[src/rtl/uno_seq.sv]
// uno_seq: micro-sequencer for a single uno PE.
// Accepts one (mode, length) command at a time, streams the select triple
// for each issue cycle, waits out the MAC pipeline, then holds the captured
// result on a valid/ready port until the consumer takes it.
`ifndef MAC_BW
`define MAC_BW 16
`endif

module uno_seq #(
  parameter int MAC_BW  = `MAC_BW,
  parameter int LEN_W   = 8,
  parameter int MAC_LAT = 1
) (
  input  logic                clk,
  input  logic                rst_n,
  input  logic                cmd_valid,
  output logic                cmd_ready,
  input  logic [1:0]          cmd_mode,
  input  logic [LEN_W-1:0]    cmd_len,
  output logic [1:0]          XSEL,
  output logic [1:0]          YSEL,
  output logic [1:0]          ZSEL,
  output logic                issue_valid,
  output logic                issue_first,
  output logic                issue_last,
  output logic                busy,
  input  logic [2*MAC_BW-1:0] mac_out,
  output logic                res_valid,
  input  logic                res_ready,
  output logic [2*MAC_BW-1:0] res_data
);

  localparam int LAT_W = (MAC_LAT > 1) ? $clog2(MAC_LAT) : 1;

  typedef enum logic [1:0] {
    S_IDLE  = 2'd0,
    S_ISSUE = 2'd1,
    S_DRAIN = 2'd2,
    S_HOLD  = 2'd3
  } state_t;

  // Mode encodings; reserved mode 3 is folded onto DOT at accept time.
  localparam logic [1:0] MODE_DOT  = 2'd0;
  localparam logic [1:0] MODE_NORM = 2'd1;
  localparam logic [1:0] MODE_SUM  = 2'd2;

  state_t              state_reg;
  logic [1:0]          mode_reg;
  logic [LEN_W-1:0]    cnt_reg;
  logic [LEN_W-1:0]    last_reg;   // index of the final issue cycle (L-1)
  logic [LAT_W-1:0]    lat_reg;
  logic [1:0]          xsel_reg, ysel_reg, zsel_reg;
  logic                issue_valid_reg, issue_first_reg, issue_last_reg;
  logic                res_valid_reg;
  logic [2*MAC_BW-1:0] res_data_reg;

  logic [1:0]          acc_mode;
  logic [LEN_W-1:0]    acc_last;
  logic [LEN_W-1:0]    cnt_next;

  // Issue-cycle outputs for a given count: {valid, first, last, X, Y, Z}.
  function automatic logic [8:0] sched(input logic [1:0] mode,
                                       input logic [LEN_W-1:0] cnt,
                                       input logic [LEN_W-1:0] last);
    logic [5:0] trip;
    logic       is_first;
    logic       is_last;
    is_first = (cnt == '0);
    is_last  = (cnt == last);
    case (mode)
      MODE_NORM: begin
        if (is_first)     trip = 6'b01_10_00;  // variance x coeff_0 seeds the sum
        else if (is_last) trip = 6'b10_01_01;  // scale x sum_y + offset
        else              trip = 6'b00_00_10;  // accumulate
      end
      MODE_SUM:  trip = 6'b11_11_10;
      default: begin
        if (is_first)     trip = 6'b00_00_01;  // bias init from ifm_offset
        else              trip = 6'b00_00_10;
      end
    endcase
    return {1'b1, is_first, is_last, trip};
  endfunction

  // Decode the incoming command: fold reserved mode, clamp length to the
  // minimum each schedule needs (NORM needs distinct first and last cycles).
  always_comb begin
    acc_mode = (cmd_mode == 2'd3) ? MODE_DOT : cmd_mode;
    acc_last = '0;
    if (acc_mode == MODE_NORM) begin
      if (cmd_len < LEN_W'(2)) acc_last = LEN_W'(1);
      else                     acc_last = cmd_len - LEN_W'(1);
    end else begin
      if (cmd_len == '0)       acc_last = '0;
      else                     acc_last = cmd_len - LEN_W'(1);
    end
  end

  assign cnt_next = cnt_reg + LEN_W'(1);

  // Main sequencer FSM with registered selects, flags and result.
  always_ff @(posedge clk) begin
    if (!rst_n) begin
      state_reg       <= S_IDLE;
      mode_reg        <= MODE_DOT;
      cnt_reg         <= '0;
      last_reg        <= '0;
      lat_reg         <= '0;
      xsel_reg        <= 2'b00;
      ysel_reg        <= 2'b00;
      zsel_reg        <= 2'b00;
      issue_valid_reg <= 1'b0;
      issue_first_reg <= 1'b0;
      issue_last_reg  <= 1'b0;
      res_valid_reg   <= 1'b0;
      res_data_reg    <= '0;
    end else begin
      case (state_reg)
        S_IDLE: begin
          if (cmd_valid) begin
            mode_reg  <= acc_mode;
            last_reg  <= acc_last;
            cnt_reg   <= '0;
            {issue_valid_reg, issue_first_reg, issue_last_reg,
             xsel_reg, ysel_reg, zsel_reg} <= sched(acc_mode, '0, acc_last);
            state_reg <= S_ISSUE;
          end
        end
        S_ISSUE: begin
          if (cnt_reg == last_reg) begin
            {issue_valid_reg, issue_first_reg, issue_last_reg,
             xsel_reg, ysel_reg, zsel_reg} <= '0;
            lat_reg   <= '0;
            state_reg <= S_DRAIN;
          end else begin
            cnt_reg <= cnt_next;
            {issue_valid_reg, issue_first_reg, issue_last_reg,
             xsel_reg, ysel_reg, zsel_reg} <= sched(mode_reg, cnt_next, last_reg);
          end
        end
        S_DRAIN: begin
          if (lat_reg == LAT_W'(MAC_LAT - 1)) begin
            res_data_reg  <= mac_out;
            res_valid_reg <= 1'b1;
            state_reg     <= S_HOLD;
          end else begin
            lat_reg <= lat_reg + LAT_W'(1);
          end
        end
        S_HOLD: begin
          if (res_ready) begin
            res_valid_reg <= 1'b0;
            state_reg     <= S_IDLE;
          end
        end
        default: state_reg <= S_IDLE;
      endcase
    end
  end

  assign cmd_ready   = rst_n && (state_reg == S_IDLE);
  assign busy        = (state_reg != S_IDLE);
  assign XSEL        = xsel_reg;
  assign YSEL        = ysel_reg;
  assign ZSEL        = zsel_reg;
  assign issue_valid = issue_valid_reg;
  assign issue_first = issue_first_reg;
  assign issue_last  = issue_last_reg;
  assign res_valid   = res_valid_reg;
  assign res_data    = res_data_reg;

endmodule

[config.mk]
export PLATFORM = ihp-sg13g2
export DESIGN_NAME = uno_seq
export DESIGN_NICKNAME = d
export VERILOG_FILES = /design/src/rtl/uno_seq.sv
export SDC_FILE = /design/constraint.sdc
export NUM_CORES = 1
export LEC_CHECK = 0
export BUFFER_PORTS_ARGS = -buffer_cell sg13g2_buf_2
export CAP_MARGIN = 20
export CORE_MARGIN = 20
export CORE_UTILIZATION = 30
export DETAILED_ROUTE_END_ITERATION = 10
export GPL_TIMING_DRIVEN = 0
export PLACE_DENSITY_LB_ADDON = 0.15
export SLEW_MARGIN = 20
export SYNTH_ARGS = -nofsm -noshare
export SYNTH_HDL_FRONTEND = slang
export SYNTH_SLANG_ARGS = --single-unit
[constraint.sdc]
create_clock -name clk -period 1.4 [get_ports clk]
set_input_delay 0.28 -clock clk [delete_from_list [all_inputs] [get_ports clk]]
set_output_delay 0.28 -clock clk [all_outputs]
set_load 0.01 [all_outputs]
=== After elaboration in Yosys (flattened, before gate mapping) ===
Index checks and enable logic that the tools add are counted.

* Flip-flop bits (word level): 63
* Output and inout port bits: 44

* Muxes and demuxes: 40
* $add $sub $neg: 3
* Reductions and logical operators: 16
* Bitwise operators: 1
* Equality and inequality tests: 15
* Magnitude comparators: 1

{| class="wikitable"
|+ Operators by type and width
! cell !! count
|-
| $mux 8 || 5
|-
| $logic_not 8->1 || 3
|-
| $mux 2 || 12
|-
| $pmux 6 s2 || 2
|-
| $eq 8x8->1 || 2
|-
| $pmux 8 s2 || 1
|-
| $mux 6 || 2
|-
| $pmux 2 s2 || 3
|-
| $eq 2x2->1 const B || 5
|-
| $ne 2x2->1 const B || 5
|-
| $pmux 1 s2 || 5
|-
| $mux 1 || 9
|-
| $add 8x1->8 const B || 1
|-
| $lt 8x2->1 const B || 1
|-
| $pmux 2 s4 || 1
|-
| $reduce_and 2->1 || 4
|-
| $reduce_bool 2->1 || 4
|-
| $sub 8x1->8 const B || 1
|-
| $eq 2x1->1 const B || 3
|-
| $reduce_and 3->1 || 2
|-
| $reduce_and 4->1 || 1
|-
| $logic_not 2->1 || 1
|-
| $add 1x1->1 const B || 1
|-
| $logic_and 1x1->1 || 1
|-
| $not 1->1 || 1
|}

=== Longest topological paths before layout ===
Gate-level depths: netlist (run 1).

* Depth after elaboration: 7
* Mapped depth: 8
* Gate-level depth less buffers: 6

=== Worst setup path before layout (run 1) ===
Ideal clock, no wire load.

* Kind: register -> register
* From: reg cnt_reg[0]
* To: reg zsel_reg[1] (netlist: ZSEL[1])
* Path slack: 128 ps
* Setup time: 122 ps
* Data arrival time: 1150 ps
* Period minus slack after synthesis: 1272 ps
* Path buffers: 2
* Cell stages (with the launch flop): 9
* Cells stage by stage: dfrbpq_1 > buf_16 > and4_1 > and3_1 > buf_2 > mux2_1 > or4_1 > nor3_1 > nor3_1

* Cells in the longest elaborated chain, start to end: 7
* Elaborated cells on any way between the ends: 10
* Classes of those cells: add/sub (1); eq/ne (2); mux (6); reduce/logical (1)

{| class="wikitable"
|+ RTL lines
! element !! line !! source
|-
| start: declaration || 49 || <nowiki>logic [LEN_W-1:0] cnt_reg;</nowiki>
|-
| start signal: assignment || 136 || <nowiki>cnt_reg <= cnt_next;</nowiki>
|-
| $add 8x1->8 || 99 || <nowiki>assign cnt_next = cnt_reg + LEN_W'(1);</nowiki>
|-
| $eq 8x8->1 || 69 || <nowiki>is_last = (cnt == last);</nowiki>
|-
| $mux 6 || 73 || <nowiki>else if (is_last) trip = 6'b10_01_01;</nowiki>
|-
| $mux 6 || 72 || <nowiki>if (is_first) trip = 6'b01_10_00;</nowiki>
|-
| $pmux 6 s2 || 70 || <nowiki>case (mode)</nowiki>
|-
| $mux 2 * || 130 || <nowiki>if (cnt_reg == last_reg) begin</nowiki>
|-
| $pmux 2 s2 * || 118 || <nowiki>case (state_reg)</nowiki>
|-
| end signal: assignment || 125 || <nowiki>xsel_reg, ysel_reg, zsel_reg} <= sched(acc_mode, '0, acc_last);</nowiki>
|-
| end signal: assignment || 138 || <nowiki>xsel_reg, ysel_reg, zsel_reg} <= sched(mode_reg, cnt_next, last_reg);</nowiki>
|-
| end: declaration || 52 || <nowiki>logic [1:0] xsel_reg, ysel_reg, zsel_reg;</nowiki>
|}

Mark *: on every way between the ends. The rest lies on a longest branch, timed or not.
A chain may end at the register's enable or synchronous reset.

=== Final worst setup path (run 1) ===
* From: reg cnt_reg[1]
* To: reg issue_last_reg (netlist: issue_last)

* Cells in the longest elaborated chain, start to end: 4
* Elaborated cells on any way between the ends: 5
* Classes of those cells: add/sub (1); eq/ne (2); mux (2)

{| class="wikitable"
|+ RTL lines
! element !! line !! source
|-
| $add 8x1->8 || 99 ||
|-
| $eq 8x8->1 || 69 ||
|-
| $mux 1 * || 130 ||
|-
| $pmux 1 s2 * || 118 ||
|-
| end signal: assignment || 114 || <nowiki>issue_last_reg <= 1'b0;</nowiki>
|-
| end: declaration || 53 || <nowiki>logic issue_valid_reg, issue_first_reg, issue_last_reg;</nowiki>
|}

Marks and branches as above.

==> impl_results.md, run 1 <==
- Outcome: finished, violations left
- Failing checks: fanout limit
- Die Ht: 179 um
- Slew Viols, Final: 0
- LEAKAGE: 686 nW
- Yosys top cell by area: dfrbpq_1
- Cell count after synthesis: 357
- Tightest Pin Transition: approximately 240 ps
- Hold_sp: mac_out[10]
- Count leader, synth: dfrbpq_1
- Beginning of the worst register-to-register path: cnt_reg[1]
- Initial antenna violation count: 0
- CTS clk-pin slew, worst paths: 30 ps
- Flop pwr share: 0.549
- Largest net degree at the start of global routing: 17
- Placement Setup Slack: -443 ps
- Detailed Route WL: 13.0 mm
- Max reg flops: 32
- CTS Hold Buffers Added: 0
- Nets: 608
- Placed cells: about 520
- Share of post-route cells with drive strength above 1: 0.250
- Drt first pass iters: 4
- Die W: between 150 and 200 um
- CTS H-tree depth: 4
- Top cell type's share of synthesized area: 0.510
- Startpoint Class: flop
- Post-DRT Antenna Nets: 0
- Clock Skews: 2.99 ps
- Hold path depth: 3
- Vias in the first global route: 3,066
- DR WL Metal4: 84 um
- DIE AREA: roughly 32,000 sq um
- CP Max Fanout: 6
- R2R setup slack: 40 ps
- DP HPWL: 10.3 mm
- IO buf count: 88
- Drc violations: 0
- Core Area: 18,300 sq um
- Period minus WS final: 1360 ps
- Rows: 35
- Clock Sinks: 60
- Register area share after synthesis: 0.510
- Grt total ovfl: 0
- GRT Total Usage: 0.0562
- RSZ-0062 raised after global routing: yes
- First-pass GRT wire length: 19.8 mm
- Synth top cells by count: dfrbpq_1, nand2_1, a21oi_1, nand2b_1, nor2_1
- Max clock buf depth: 2
- Num ports: 90
- Cell Count, Final, Fillers Out: roughly 560
- Setup CP Type: flop to flop
- Internal power: 0.00374 W
- Max-cap viol count: 0
- Relative slew slack: 0.902
- ANT cells: 0
- Hold Vio Cnt, Final: 0
- Net Sw Power: roughly 0.00095 W
- Num CTS Buffers: 17
- CTS tree: done
- RePlAce Congestion: 0.503
- Worst r2r dst: issue_last
- Post-synth cell types: 31
- Via/cell ratio: 5.16
- Final setup margin: 43.5 ps
- DRT Metal2 WL: slightly below 7 mm
- Main synth FF type: dfrbpq_1
- Metal3 Wirelength: 5.94 mm
- Power per cell area: 598 nW/um^2
- Layout area overhead: 35.7%
- Via count: ~2,900
- Sw frac: 0.202
- Hold EP: res_data[10]
- Min-Delay Path Class: input port to flop
- #FFs+latches synth: 60
- Max-fanout violation count: 1
- Synth top area cells: dfrbpq_1, a21oi_1, nand2b_1, nand2_1, nor2_1
- Avg WL per Cell: 23.1 um
- Clk pwr share: 0.292
- Critical path data arrival time: 1540 ps
- Ys Warns: 1
- Final Power: 0.00468 W
- Achievable Freq: approximately 740 MHz
- Clk root buf: buf_4
- Worst vdd ir: 11.2 mV
- Final cycle utilization of the critical path: 0.969
- Skew-Pair Late Insertion Delay: between 300 and 400 ps
- Kind of end point of the critical path: flop
- CP Data Required Time: between 1500 and 2000 ps
- Final setup vio count: 0
- Mapped Area: 5770 sq um
- Worst R2R Path Depth: 7
- Well Taps: 0
- Post-Syn Area per Cell: 16.2 sq um
- Logic pwr share: 0.159
- Iter 0 DRT Violations: about 100
- Starting Density: 0.315
==> layout make-up <==
class,instances,area [sq um]
Buffer,18,180
Timing Repair Buffer,129,1220
Inverter,7,38.1
Fill cell,1171,10500
Tie cell,60,435
Multi-Input combinational cell,269,2590
Clock inverter,4,21.8
Clock buffer,17,392
Sequential cell,60,2950
==> metal layers <==
metal | part of all wire | global-route usage
Metal2 | 0.53 | 0.135
Metal3 | 0.46 | 0.0938
Metal4 | 0.0065 | 0
Metal5 | 0.0027 | 0
==> timing repair <==
action / 4_1_cts / 5_1_grt
gates resized for setup: 20 / 19
setup endpoints to repair: 16 / 24
pin swaps: 4 / 12
setup buffers: 7 / 17
==> layout by cell type (no fill, tap or decap), types with 3 or more instances in the layout <==
master,Yosys,routed
tiehi,1,60
dfrbpq_1,60,53
mux2_1,4,4
and4_1,4,4
nand2_1,49,48
nor2_1,32,32
dfrbpq_2,0,7
inv_1,7,11
o21ai_1,19,19
nand3_1,4,4
xnor2_1,15,15
nand2b_1,43,43
a22oi_1,4,4
a221oi_1,5,5
nor3_2,0,3
xor2_1,5,5
nor3_1,8,5
a21oi_2,5,5
buf_2,1,96
and2_1,4,4
buf_8,2,23
nand2_2,2,3
buf_1,15,42
a21oi_1,43,43
nor2b_1,12,11
==> how the worst max path moves through the flow <==
| stage | from | end | slack [ps] |
|---|---|---|---|
| after floorplan | cnt_reg[0] | ZSEL[1] | 130 |
| after global placement | cnt_reg[0] | ZSEL[1] | -50 |
| after detailed placement | cnt_reg[0] | cnt_reg[1] | -440 |
| after CTS | rst_n | cmd_ready | 8 |
| after global routing | cnt_reg[5] | cnt_reg[4] | -10 |
| final | cnt_reg[1] | issue_last | 40 |
==> worst max-delay path, stage by stage, from the launching register on <==
cell	delay [ps]
dfrbpq_2	190
buf_8	80
and4_1	180
and3_1	160
buf_8	90
mux2_1	150
or4_1	210
a221oi_1	150
==> logic make-up (layout without fill, tap and decap cells) <==
logic type | count (synthesis) | after routing | synth area share
buffers and inverters | 27 | 175 | 0.0456
flip-flops | 60 | 60 | 0.510
multiplexers | 4 | 4 | 0.0126
AO/OA/AOI/OAI | 76 | 76 | 0.130
other | 1 | 60 | 0.00126
AND/OR/NAND/NOR | 169 | 169 | 0.250
XOR/XNOR | 20 | 20 | 0.0503
==> power by group through the flow <==
stage | clock network, W | registers (W) | logic [W]
global route | 0.00150 | 0.00258 | 0.000824
floorplan | 0 | 0.00259 | 0.000419
detailed placement | 0 | 0.00259 | 0.000703
global placement | 0 | 0.00259 | 0.000673
finish | 0.00137 | 0.00257 | 0.000746
CTS | 0.00141 | 0.00257 | 0.000716
==> through the flow <==
stage / area (sq um) / TNS, ps / util / hold slack (ps)
floorplan: 6200 / 0 / - / 270
global placement: 6990 / -117 / 0.382 / 287
detailed placement: 7130 / -4390 / 0.390 / 293
CTS: 7620 / 0 / 0.417 / 99.2
global route: 7830 / -10.2 / 0.428 / 78.0
finish: 7830 / 0 / 0.428 / 117
No activity file was read; power rests on OpenSTA's default activity.
==> inputs of run 2 (changes only) <==
--- a/config.mk
+++ b/config.mk
@@ -11,7 +11,8 @@
 export CORE_UTILIZATION = 30
 export DETAILED_ROUTE_END_ITERATION = 10
 export GPL_TIMING_DRIVEN = 0
-export PLACE_DENSITY_LB_ADDON = 0.15
+export HOLD_SLACK_MARGIN = 0.1
+export PLACE_DENSITY = 0.59
 export SLEW_MARGIN = 20
 export SYNTH_ARGS = -nofsm -noshare
 export SYNTH_HDL_FRONTEND = slang
==> impl_results.md, run 2 (synthesized netlist as in run 1, its figures left out) <==
- LEAKAGE: 682 nW (was 686 nW)
- Clk root buf: buf_4 (unchanged)
- Setup CP Type: flop to flop (unchanged)
- Rows: 35 (unchanged)
- FF/Latch Area: 2950 sq um (about the same)
- Num ports: 90 (unchanged)
- Fillers: 1,161 (was 1,171)
- ANT cells: 0 (unchanged)
- Via/cell ratio: 5.25 (was 5.16)
- Starting Density: 0.315 (unchanged)
- Via count: 2,999 (was 2,909)
- Placed cells: 522 (unchanged)
- CP Data Required Time: 1590 ps (was 1580 ps)
- Hold Vio Cnt, Final: 0 (unchanged)
- Area of the multi-input gates: 2580 sq um (was 2590 sq um)
- Worst vdd ir: 11.3 mV (was 11.2 mV)
- WP buf/inv: 3 (was 2)
- Achievable Freq: 737 MHz (about the same)
- Vias in the first global route: 3,037 (was 3,066)
- Clock Skews: 4.58 ps (was 2.99 ps)
- Max reg flops: 32 (unchanged)
- Core Area: 18,300 sq um (unchanged)
- Kind of end point of the critical path: flop (unchanged)
- Placement Setup Slack: -405 ps (was -443 ps)
- RSZ-0062 raised after global routing: yes (unchanged)
- CP Max Fanout: 6 (unchanged)
- Outcome: finished, violations left (unchanged)
- Slowest cell on crit path: dfrbpq_2 (was or4_1)
- Final setup margin: 42.5 ps (was 43.5 ps)
- Commonest non-fill, non-tap cell in the layout: buf_2 (unchanged)
- CTS H-tree depth: 4 (unchanged)
- Drt first pass iters: 4 (unchanged)
- Cell Count, Final, Fillers Out: 571 (was 564)
- Period minus WS final: 1360 ps (about the same)
- Placed Area: 7130 sq um (unchanged)
- Max-cap viol count: 0 (unchanged)
- Num CTS Buffers: 17 (unchanged)
- DIE AREA: 31,900 sq um (unchanged)
- Largest net degree at the start of global routing: 17 (unchanged)
- IO buf count: 88 (unchanged)
- Top cell by count, worst path: buf_8 (unchanged)
- Iter 0 DRT Violations: 107 (was 102)
- Initial antenna violation count: 0 (unchanged)
- GRT Total Usage: 0.0568 (was 0.0562)
- Share of post-route cells with drive strength above 1: 0.243 (was 0.250)
- Post-DRT Antenna Nets: 0 (unchanged)
- Detailed Route WL: 13.6 mm (was 13.0 mm)
- DRT Metal2 WL: 7.64 mm (was 6.96 mm)
- Critical path data arrival time: 1550 ps (was 1540 ps)
- Grt total ovfl: 0 (unchanged)
- Relative slew slack: 0.857 (was 0.902)
- First-pass GRT wire length: 20.0 mm (was 19.8 mm)
- Final Power: 0.00471 W (was 0.00468 W)
- Power per cell area: 592 nW/um^2 (was 598 nW/um^2)
- Skew-Pair Late Insertion Delay: 330 ps (about the same)
- Metal3 Wirelength: 5.63 mm (was 5.94 mm)
- Largest stage delay, worst path: 190 ps (was 210 ps)
- Nets: 615 (was 608)
- DP HPWL: 10.5 mm (was 10.3 mm)
- Final setup vio count: 0 (unchanged)
- Slew Viols, Final: 0 (unchanged)
- Final cycle utilization of the critical path: 0.970 (was 0.969)
- CTS clk-pin slew, worst paths: 30 ps (about the same)
- Tightest Pin Transition: 358 ps (was 245 ps)
- Max clock buf depth: 2 (unchanged)
- DR WL Metal4: 294 um (was 84 um)
- CTS tree: done (unchanged)
- Die Ht: 179 um (unchanged)
- Drc violations: 0 (unchanged)
- Avg WL per Cell: 23.8 um (was 23.1 um)
- Min-Delay Path Class: input port to flop (unchanged)
- Die W: 179 um (unchanged)
- Failing checks: fanout limit (unchanged)
- CP delay by family, top: compound AO/OA/AOI/OAI gates (was simple AND/OR/NAND/NOR gates)
- Critical path, cell by cell: buf_8 -> buf_8 -> xor2_1 -> or4_1 -> o21ai_1 -> buf_2 -> a22oi_1 -> nand2b_1 -> a21oi_1 (was buf_8 -> and4_1 -> and3_1 -> buf_8 -> mux2_1 -> or4_1 -> a221oi_1)
- Layout area overhead: 37.9% (was 35.7%)
- Commonest non-fill, non-tap cells in the layout: buf_2, tiehi, dfrbpq_1, nand2_1 (unchanged)
- RePlAce Congestion: 0.505 (was 0.503)
- Well Taps: 0 (unchanged)
- Max-fanout violation count: 1 (unchanged)
- Clock Sinks: 60 (unchanged)
- Finished Cell Area: 7950 sq um (was 7830 sq um)
- Startpoint Class: flop (unchanged)
-- run 2: final timing paths --
kind | startpoint | depth (start not counted) | to | slack (ps)
hold / removal | mac_out[30] | 3 | res_data[30] | 120
hold reg to reg | last_reg[2] | 2 | last_reg[2] | 290
setup / recovery | cnt_reg[1] | 9 | cnt_reg[7] | 40
setup reg to reg | cnt_reg[1] | 9 | cnt_reg[7] | 40
-- run 2: routing by layer --
layer,global-route usage,vias up,share of wire
Metal1,-,1609,-
Metal2,0.148,1342,0.56
Metal3,0.0861,48,0.42
Metal4,0.000428,0,0.022
Metal5,0,-,0
-- run 2: area by class of cell --
| class | count | share of cell area |
|---|---|---|
| clock buffers | 17 | 0.0493 |
| inverters | 7 | 0.00502 |
| flip-flops and latches | 60 | 0.371 |
| plain buffers | 18 | 0.0228 |
| clock inverters | 4 | 0.00274 |
| multi-input cells | 269 | 0.324 |
| repair buffers | 136 | 0.170 |
| tie cells | 60 | 0.0547 |
-- run 2: per-stage QoR --
stage	utilization	setup TNS [ps]	hold slack, ps
final	0.435	0	117
after CTS	0.418	-5.94	100
after detailed placement	0.390	-4750	286
after floorplan	-	0	270
after global routing	0.435	-159	99.7
after global placement	0.382	-90.2	287
-- run 2: timing repair --
action,in CTS,in global routing
resized for setup,21,14
endpoints found under the setup margin,16,46
hold endpoints to repair,1,9
pin swaps,4,14
hold buffers,1,9
setup buffers,5,15
-- run 2: power by group --
| group | switching [W] | internal, W | total [W] |
|---|---|---|---|
| registers | 0.0000629 | 0.00251 | 0.00257 |
| clock network | 0.000511 | 0.000868 | 0.00138 |
| logic | 0.000392 | 0.000371 | 0.000764 |
| total | 0.000966 | 0.00374 | 0.00471 |
-- run 2: worst register-to-register path: stages, from the launching register on --
cell	delay, ps
dfrbpq_2	190
buf_8	80
buf_8	70
xor2_1	100
or4_1	180
o21ai_1	170
buf_2	150
a22oi_1	70
nand2b_1	110
a21oi_1	100
==> inputs of run 3 (changes only) <==
==> constraint.sdc (replaced) <==
create_clock -name clk -period 1.5 [get_ports clk]
set_input_delay 0.075 -clock clk [delete_from_list [all_inputs] [get_ports clk]]
set_output_delay 0.075 -clock clk [all_outputs]
set_load 0.01 [all_outputs]
==> impl_results.md, run 3 (synthesized netlist as in run 1, its figures left out) <==
- CTS H-tree depth: 4 (unchanged)
- IO buf count: 88 (unchanged)
- DIE AREA: 31,900 sq um (unchanged)
- Max reg flops: 32 (unchanged)
- Hold Vio Cnt, Final: 0 (unchanged)
- Initial antenna violation count: 0 (unchanged)
- Clk root buf: buf_4 (unchanged)
- Critical path data arrival time: 1680 ps (was 1550 ps)
- Final Power: 0.00450 W (was 0.00471 W)
- Vias in the first global route: 3,319 (was 3,037)
- Placed cells: 522 (unchanged)
- Die Ht: 179 um (unchanged)
- Commonest non-fill, non-tap cells in the layout: buf_2, tiehi, dfrbpq_1, dlygate4sd3_1, nand2_1 (was buf_2, tiehi, dfrbpq_1, nand2_1)
- Hold path depth: 4 (was 3)
- Via/cell ratio: 5.29 (was 5.25)
- Period minus WS final: 1460 ps (was 1360 ps)
- Largest net degree at the start of global routing: 17 (unchanged)
- Achievable Freq: 683 MHz (was 737 MHz)
- Max-fanout violation count: 1 (unchanged)
- Commonest non-fill, non-tap cell in the layout: buf_2 (unchanged)
- Clock Skews: 4.37 ps (was 4.58 ps)
- CP Data Required Time: 1710 ps (was 1590 ps)
- Failing checks: fanout limit (unchanged)
- Share of post-route cells with drive strength above 1: 0.215 (was 0.243)
- CP Max Fanout: 8 (was 6)
- Skew-Pair Late Insertion Delay: 340 ps (was 330 ps)
- Starting Density: 0.315 (unchanged)
- Fillers: 1,109 (was 1,161)
- LEAKAGE: 656 nW (was 682 nW)
- Num ports: 90 (unchanged)
- Detailed Route WL: 14.5 mm (was 13.6 mm)
- Tightest Pin Transition: 371 ps (was 358 ps)
- GRT Total Usage: 0.0612 (was 0.0568)
- Worst vdd ir: 12.1 mV (was 11.3 mV)
- Clock Sinks: 60 (unchanged)
- Max-cap viol count: 0 (unchanged)
- Post-DRT Antenna Nets: 0 (unchanged)
- Cell Count, Final, Fillers Out: 615 (was 571)
- Core Area: 18,300 sq um (unchanged)
- Kind of end point of the critical path: flop (unchanged)
- Layout area overhead: 50.0% (was 37.9%)
- Hold_ws: 97.5 ps (was 117 ps)
- CTS clk-pin slew, worst paths: 30 ps (about the same)
- ANT cells: 0 (unchanged)
- Well Taps: 0 (unchanged)
- Min-Delay Path Class: input port to flop (unchanged)
- Drc violations: 0 (unchanged)
- Iter 0 DRT Violations: 130 (was 107)
- Setup CP Type: flop to flop (unchanged)
- Worst R2R Path Depth: 6 (was 9)
- Final cycle utilization of the critical path: 0.976 (was 0.970)
- Drt first pass iters: 4 (unchanged)
- Rows: 35 (unchanged)
- Startpoint Class: flop (unchanged)
- Power per cell area: 520 nW/um^2 (was 592 nW/um^2)
- CTS tree: done (unchanged)
- Num CTS Buffers: 17 (unchanged)
- Slew Viols, Final: 0 (unchanged)
- Max clock buf depth: 2 (unchanged)
- Outcome: finished, violations left (unchanged)
- Nets: 659 (was 615)
- DP HPWL: 10.5 mm (unchanged)
- Grt total ovfl: 0 (unchanged)
- First-pass GRT wire length: 21.7 mm (was 20.0 mm)
- RePlAce Congestion: 0.505 (unchanged)
- Avg WL per Cell: 23.6 um (was 23.8 um)
- Final setup vio count: 0 (unchanged)
- Via count: 3,254 (was 2,999)
- Relative slew slack: 0.852 (was 0.857)
- Die W: 179 um (unchanged)
==> run 3: area by class of cell <==
type                       count  area (sq um)  area share
buffer                        20           240      0.0277
clock buffer                  17           392      0.0453
clock inverter                 4          21.8     0.00252
inverter                       7          38.1     0.00440
multi-input combinational    269          2590       0.299
sequential                    60          2950       0.341
tie                           60           435      0.0503
timing repair buffer         178          1990       0.230
==> run 3: through the flow <==
| stage | setup TNS [ps] | utilization | instance area, sq um | setup WS (ps) |
|---|---|---|---|---|
| after floorplan | 0 | - | 6200 | 228 |
| after global placement | 0 | 0.382 | 6990 | 56.5 |
| after detailed placement | -2450 | 0.390 | 7130 | -305 |
| after CTS | 0 | 0.464 | 8490 | 0.104 |
| after global routing | -10.8 | 0.473 | 8650 | -10.8 |
| final | 0 | 0.473 | 8650 | 36.3 |
==> run 3: layer usage <==
metal / track usage / wire [um]
Metal2: 0.164 / 8340
Metal3: 0.0885 / 5850
Metal4: 0.00114 / 345
Metal5: 0 / 0
==> run 3: critical path, cell delays in order (launching register included) <==
cell and delay [ps]:
dfrbpq_1 240, nor2_2 110, inv_1 70, o21ai_1 100, dlygate4sd3_1 400, a21oi_1 30
dlygate4sd3_1 390
==> run 3: final timing paths <==
kind                                      to         start  slack (ps)
worst min-delay path              cnt_reg[6]         rst_n         100
worst min register to register   last_reg[2]   last_reg[2]         300
worst max-delay path            state_reg[0]  state_reg[1]          40
worst max register to register  state_reg[0]  state_reg[1]          40
==> run 3: repair_timing <==
action                     CTS  global route
pin swaps                    4            16
hold buffers                55             0
cloned                       0             0
resized for setup            8            13
setup buffers                3            14
setup endpoints to repair   13            13
hold endpoints to repair    47             0
==> run 3: power breakdown <==
part | switching [W] | internal, W
logic | 0.000382 | 0.000421
clock network | 0.000488 | 0.000811
registers | 0.0000604 | 0.00234
